--- config.mk ---
export PLATFORM = ihp-sg13g2
export DESIGN_NAME = fall_feature_extractor
export DESIGN_NICKNAME = d
export VERILOG_FILES = /design/src/rtl/fall_feat_pkg.sv /design/src/rtl/fall_feature_extractor_isqrt32.sv /design/src/rtl/fall_feature_extractor.sv
export SDC_FILE = /design/constraint.sdc
export NUM_CORES = 2
export LEC_CHECK = 0
export BUFFER_PORTS_ARGS = -buffer_cell sg13g2_buf_1
export CAP_MARGIN = 20
export CORE_MARGIN = 20
export CORE_UTILIZATION = 35
export CTS_BUF_LIST = sg13g2_buf_2
export DETAILED_ROUTE_END_ITERATION = 8
export PLACE_DENSITY = 0.52
export SYNTH_ARGS = -nofsm -noshare
export SYNTH_HDL_FRONTEND = slang
export SYNTH_SLANG_ARGS = --single-unit
--- constraint.sdc ---
create_clock -name clk -period 11.2 [get_ports clk]
set_input_delay 2.24 -clock clk [delete_from_list [all_inputs] [get_ports clk]]
set_output_delay 2.24 -clock clk [all_outputs]
set_load 0.01 [all_outputs]
--- src/rtl/fall_feat_pkg.sv ---
// Shared types and constants for the fall-detection feature extractor.
package fall_feat_pkg;

    typedef enum logic [1:0] {
        ACCUM = 2'd0,
        MEAN  = 2'd1,
        VAR   = 2'd2,
        SQRT  = 2'd3
    } feat_state_t;

    localparam int FEAT_W    = 32;
    localparam int SQRT_ITER = 16;

endpackage

--- src/rtl/fall_feature_extractor_isqrt32.sv ---
// Sequential restoring integer square root: 16 iterations, one root bit per clock.
// The first iteration runs on the go edge itself; done flags the cycle before the final edge.
module isqrt32
    import fall_feat_pkg::*;
(
    input  logic        clk,
    input  logic        reset_n,
    input  logic        go,
    input  logic [31:0] radicand,
    output logic [15:0] root,
    output logic        done
);

    logic [31:0] rad_q;
    logic [17:0] rem_q;
    logic [15:0] root_q;
    logic [3:0]  iter;
    logic        busy;

    logic [17:0] cur_rem;
    logic [15:0] cur_root;
    logic [1:0]  cur_bits;
    logic [19:0] shifted;
    logic [19:0] trial;
    logic [19:0] next_rem;
    logic        take;
    logic [15:0] next_root;

    // One restoring step; on go it starts from a fresh remainder and the radicand's top bits.
    always_comb begin
        cur_rem  = rem_q;
        cur_root = root_q;
        cur_bits = rad_q[31:30];
        if (go) begin
            cur_rem  = '0;
            cur_root = '0;
            cur_bits = radicand[31:30];
        end
        shifted   = {cur_rem, cur_bits};
        trial     = {2'b00, cur_root, 2'b01};
        take      = (shifted >= trial);
        next_rem  = take ? (shifted - trial) : shifted;
        next_root = {cur_root[14:0], take};
    end

    assign root = next_root;
    assign done = busy && (iter == 4'(SQRT_ITER - 1));

    always_ff @(posedge clk) begin
        if (!reset_n) begin
            busy   <= 1'b0;
            iter   <= '0;
            rad_q  <= '0;
            rem_q  <= '0;
            root_q <= '0;
        end else if (go) begin
            busy   <= 1'b1;
            iter   <= 4'd1;
            rad_q  <= {radicand[29:0], 2'b00};
            rem_q  <= 18'(next_rem);
            root_q <= next_root;
        end else if (busy) begin
            iter   <= iter + 4'd1;
            rad_q  <= {rad_q[29:0], 2'b00};
            rem_q  <= 18'(next_rem);
            root_q <= next_root;
            if (done) begin
                busy <= 1'b0;
            end
        end
    end

endmodule

--- src/rtl/fall_feature_extractor.sv ---
// Windowed mean / standard-deviation front end feeding svm_inference.
// Build option: define FALL_FEAT_MEAN_ROUND_EN for a round-half-up mean instead of floor.
module fall_feature_extractor
    import fall_feat_pkg::*;
#(
    parameter int WINDOW_LOG2 = 5,
    parameter int SAMPLE_W    = 16
) (
    input  logic                clk,
    input  logic                reset_n,
    input  logic                sample_valid,
    input  logic [SAMPLE_W-1:0] sample_data,
    output logic                sample_ready,
    output logic [FEAT_W-1:0]   feature_mean,
    output logic [FEAT_W-1:0]   feature_std,
    output logic                start
);

    localparam int SUM_W  = SAMPLE_W + WINDOW_LOG2;
    localparam int SQ_W   = 2 * SAMPLE_W + WINDOW_LOG2;
    localparam int PROD_W = 2 * SAMPLE_W;

    feat_state_t                state;
    logic signed [SUM_W-1:0]    sum;
    logic [SQ_W-1:0]            sumsq;
    logic [WINDOW_LOG2-1:0]     cnt;
    logic signed [FEAT_W-1:0]   mean_q;
    logic [FEAT_W-1:0]          var_q;
    logic                       sqrt_go;
    logic [15:0]                root;
    logic                       sqrt_done;

    logic signed [PROD_W-1:0]   sample_ext;
    logic signed [PROD_W-1:0]   sample_sq;
    logic signed [FEAT_W-1:0]   sum_ext;
    logic signed [FEAT_W-1:0]   mean_calc;
    logic [FEAT_W-1:0]          msq;
    logic signed [FEAT_W:0]     mean33;
    logic signed [FEAT_W:0]     var_diff;
    logic                       transfer;

    assign sample_ready = (state == ACCUM);
    assign transfer     = sample_valid && sample_ready;

    // Square, mean and variance datapath; a square is never negative so it zero-extends into sumsq.
    always_comb begin
        sample_ext = PROD_W'($signed(sample_data));
        sample_sq  = sample_ext * sample_ext;
        sum_ext    = FEAT_W'(sum);
`ifdef FALL_FEAT_MEAN_ROUND_EN
        mean_calc  = $signed(sum_ext + $signed(FEAT_W'(1 << (WINDOW_LOG2 - 1)))) >>> WINDOW_LOG2;
`else
        mean_calc  = sum_ext >>> WINDOW_LOG2;
`endif
        msq        = FEAT_W'(sumsq >> WINDOW_LOG2);
        mean33     = (FEAT_W + 1)'(mean_q);
        var_diff   = $signed({1'b0, msq}) - (mean33 * mean33);
    end

    isqrt32 u_isqrt (
        .clk      (clk),
        .reset_n  (reset_n),
        .go       (sqrt_go),
        .radicand (var_q),
        .root     (root),
        .done     (sqrt_done)
    );

    always_ff @(posedge clk) begin
        if (!reset_n) begin
            state        <= ACCUM;
            sum          <= '0;
            sumsq        <= '0;
            cnt          <= '0;
            mean_q       <= '0;
            var_q        <= '0;
            sqrt_go      <= 1'b0;
            feature_mean <= '0;
            feature_std  <= '0;
            start        <= 1'b0;
        end else begin
            start   <= 1'b0;
            sqrt_go <= 1'b0;
            unique case (state)
                ACCUM: begin
                    if (transfer) begin
                        sum   <= sum + SUM_W'($signed(sample_data));
                        sumsq <= sumsq + SQ_W'($unsigned(sample_sq));
                        if (cnt == {WINDOW_LOG2{1'b1}}) begin
                            cnt   <= '0;
                            state <= MEAN;
                        end else begin
                            cnt <= cnt + 1'b1;
                        end
                    end
                end
                MEAN: begin
                    mean_q <= mean_calc;
                    state  <= VAR;
                end
                VAR: begin
                    // Rounding in the mean can push mean^2 above the mean square, hence the clamp.
                    var_q   <= var_diff[FEAT_W] ? '0 : var_diff[FEAT_W-1:0];
                    sqrt_go <= 1'b1;
                    state   <= SQRT;
                end
                SQRT: begin
                    if (sqrt_done) begin
                        feature_mean <= mean_q;
                        feature_std  <= {16'b0, root};
                        start        <= 1'b1;
                        sum          <= '0;
                        sumsq        <= '0;
                        state        <= ACCUM;
                    end
                end
                default: state <= ACCUM;
            endcase
        end
    end

endmodule

==> metrics.txt <==
Die Outline Area 236000 um2; skew final 0.0630 ns; average detailed-routed wire length per instance 25.2 um; most used standard cell by instance count after synthesis sg13g2_nand2_1; number of buffers added to fix hold violations after cts 0; area post-placement 68700 um2; Simple-Gate Fraction of Synth Area 27.6%; Crit Path Max Fanout 8; top cell type's share of synthesized area 15.6%; Metal3 wire length 72900 um; final hold vios 0; count of buffers inserted at the top-level ports 68; Sink Count 216; Metal4 routed WL 5520 um; max-fanout violation count 0; most numerous cell on the critical path sg13g2_o21ai_1; dominant register cell in the synthesized netlist sg13g2_dfrbpq_1; antenna fix cells 0; clock buffers created by TritonCTS 65; post-CTS clock slew at the launch and capture registers of the worst setup and hold paths 0.07 ns; synthesized netlist cell count 6202; WL Metal2 80100 um; maximum number of pins on one net before global-route repair 9; row count 117; Final Max Slew Viols 0; cell type of the slowest stage on the worst timing path sg13g2_nor4_1; maximum VDD drop 13200 uV; Distinct cells, synth 41; sequential fraction of the synthesis area 15.2%; DRC errors left 0; pre-CTS setup slack 2.13 ns; max-cap violation count 0; antenna violations before repair 1; most area-consuming cells after synthesis sg13g2_xnor2_1 (16%), sg13g2_dfrbpq_1 (15%), sg13g2_o21ai_1 (9.2%); area share of xor/xnor cells in the synthesized design 21.2%; delay of the slowest cell on the worst path 0.55 ns; Tap Cells 0; total core area 197000 um2; buffer levels on the longest clock path 3; CTS tree done; total track usage 8.40%; cell chosen for the clock root sg13g2_buf_2; run status finished, final reports clean; Placed Instances 6200; most area-hungry cell type in the Yosys netlist sg13g2_xnor2_1; Starting DRT DRC Count 1970; actual transition at the worst max-transition pin 0.648 ns; maximum clock frequency 117 MHz; vias in the first global route 38200; area added between synthesis and finish -0.297%; Final min period 8.55 ns; number of setup buffers added after CTS 0; post-route fraction of the period consumed by the critical path 76.3%; vias 39300; post-layout net count 6286; Leakage Power 8110 nW; filler instances 13600; final wirelength 159000 um; mean instance size in the synthesized netlist 11.2 um2; Detailed Routing Iterations Pass 1 5; number of warnings printed during yosys synthesis 1; Die X-Extent 486 um; top cell types by occurrence after synthesis sg13g2_nand2_1 (843), sg13g2_xnor2_1 (747), sg13g2_o21ai_1 (707); die boundary height 486 um; kind of capture point of the worst setup path register; Worst Path Arrival 8.99 ns; overflow left after global routing 0; type of the worst setup path input pin to register; ports placed on the boundary 85; Post-Layout Cell Count 6293; post-detailed-placement half-perimeter wirelength 131000 um; clock latency at the later pin of the worst-skew pair 0.58 ns; antenna-violating nets left 0; vias per cell 6.24; dominant combinational cell family by area after synthesis simple AND/OR/NAND/NOR gates; Post-Layout Inst Area 69500 um2; cts repair resizes 0; worst rel slew slack 74.2%; compound-cell area share of the yosys netlist 22.8%; type of the most critical hold path register to register; post-route worst setup slack 2.65 ns; Initial Util 35.3%; fraction of final layout cells with drive strength greater than 1 1.57%; netlist area before placement 69700 um2; power density over the cells 80.8 nW/um2; multiplexer share of the synthesized area 2.84%; worst hold slack after final layout 0.262 ns; setup repair after global routing missed its margin no; maximum level of the CTS H-tree 3; wire length of the first global-routing pass 246000 um; routability congestion estimate 0.472; flip-flop and latch count after synthesis 216; Worst Setup Start Kind input pin; Setup TNS 0 ns; final setup fails 0; Required @ worst endpoint 11.64 ns
## placed cells by master (no fill, tap or decap), types with 11 or more instances in the layout
cell type and n:
sg13g2_xor2_1 270, sg13g2_a22oi_1 133, sg13g2_a21oi_1 527, sg13g2_nand2b_1 125, sg13g2_nand3_1 140, sg13g2_or4_1 13
sg13g2_mux2_1 105, sg13g2_and2_1 132, sg13g2_or2_1 88, sg13g2_inv_1 202, sg13g2_dfrbpq_1 216, sg13g2_buf_1 492
sg13g2_nor3_1 116, sg13g2_o21ai_1 707, sg13g2_a221oi_1 70, sg13g2_nor2_1 593, sg13g2_tielo 16, sg13g2_inv_2 11
sg13g2_nor2b_1 97, sg13g2_tiehi 216, sg13g2_or3_1 26, sg13g2_nand3b_1 30, sg13g2_nand4_1 57, sg13g2_and3_1 22
sg13g2_nand2_1 843, sg13g2_and4_1 13, sg13g2_nor4_1 28, sg13g2_buf_2 65, sg13g2_xnor2_1 747, sg13g2_a21o_1 168
## sequential cells by signal (all words and copies together), names as in the netlist
signal,flops
sumsq,37
var_q,32
u_isqrt.rad_q,30
sum,21
u_isqrt.rem_q,18
feature_mean,16
feature_std,16
mean_q,16
u_isqrt.root_q,16
cnt,5
u_isqrt.iter,4
state,2
sqrt_go,1
start,1
u_isqrt.busy,1
## power breakdown
part           total, W  internal [W]  switching [W]
Sequential      0.00115       0.00111      0.0000378
Combinational   0.00412       0.00157        0.00255
Clock          0.000349      0.000122       0.000219
Total           0.00562       0.00280        0.00280
## through the flow
step                      total power [W]  utilization [%]
after floorplan                   0.00481                -
after global placement            0.00522             34.9
after detailed placement          0.00527             34.9
after CTS                         0.00561             35.2
after global routing              0.00617             35.2
final                             0.00562             35.2
## cell type report
| class | instances | area [um2] | share of cell area, % |
|---|---|---|---|
| Timing Repair Buffer | 492 | 3570 | 5.14 |
| Tie cell | 232 | 1680 | 2.42 |
| Clock buffer | 65 | 590 | 0.849 |
| Clock inverter | 28 | 169 | 0.243 |
| Multi-Input combinational cell | 5074 | 51900 | 74.6 |
| Inverter | 186 | 1020 | 1.47 |
| Sequential cell | 216 | 10600 | 15.2 |
## final timing paths
| kind | from | to | slack [ns] | depth (start not counted) |
|---|---|---|---|---|
| worst max-delay path | sample_data[3] | sumsq[32] | 2.65 | 41 |
| worst min-delay path | var_q[18] | u_isqrt.rad_q[20] | 0.26 | 2 |
| worst min register to register | var_q[18] | u_isqrt.rad_q[20] | 0.26 | 2 |
| worst max register to register | mean_q[0] | var_q[18] | 3.99 | 38 |
## metal layers
layer   part of all wire, %  global-route usage, %
Metal3                   46                   14.2
Metal4                  3.5                  0.123
Metal5                0.064                      0
Metal2                   50                   19.7
## worst max-delay path: cells and delay by family
family	cells	cell delay (ns)
AOI/OAI and AO/OA	19	2.77
and+or+nand+nor	13	2.52
buffers and inverters	6	0.98
xor gates and xnor gates	3	0.47
## cell families after synthesis
kind of cell           Yosys count
AND/OR/NAND/NOR               2338
AO/OA/AOI/OAI                 1612
XOR/XNOR                      1017
buffers and inverters          910
flip-flops                     216
multiplexers                   107
other                            2
Note: power is estimated with default switching activity, not from simulation.
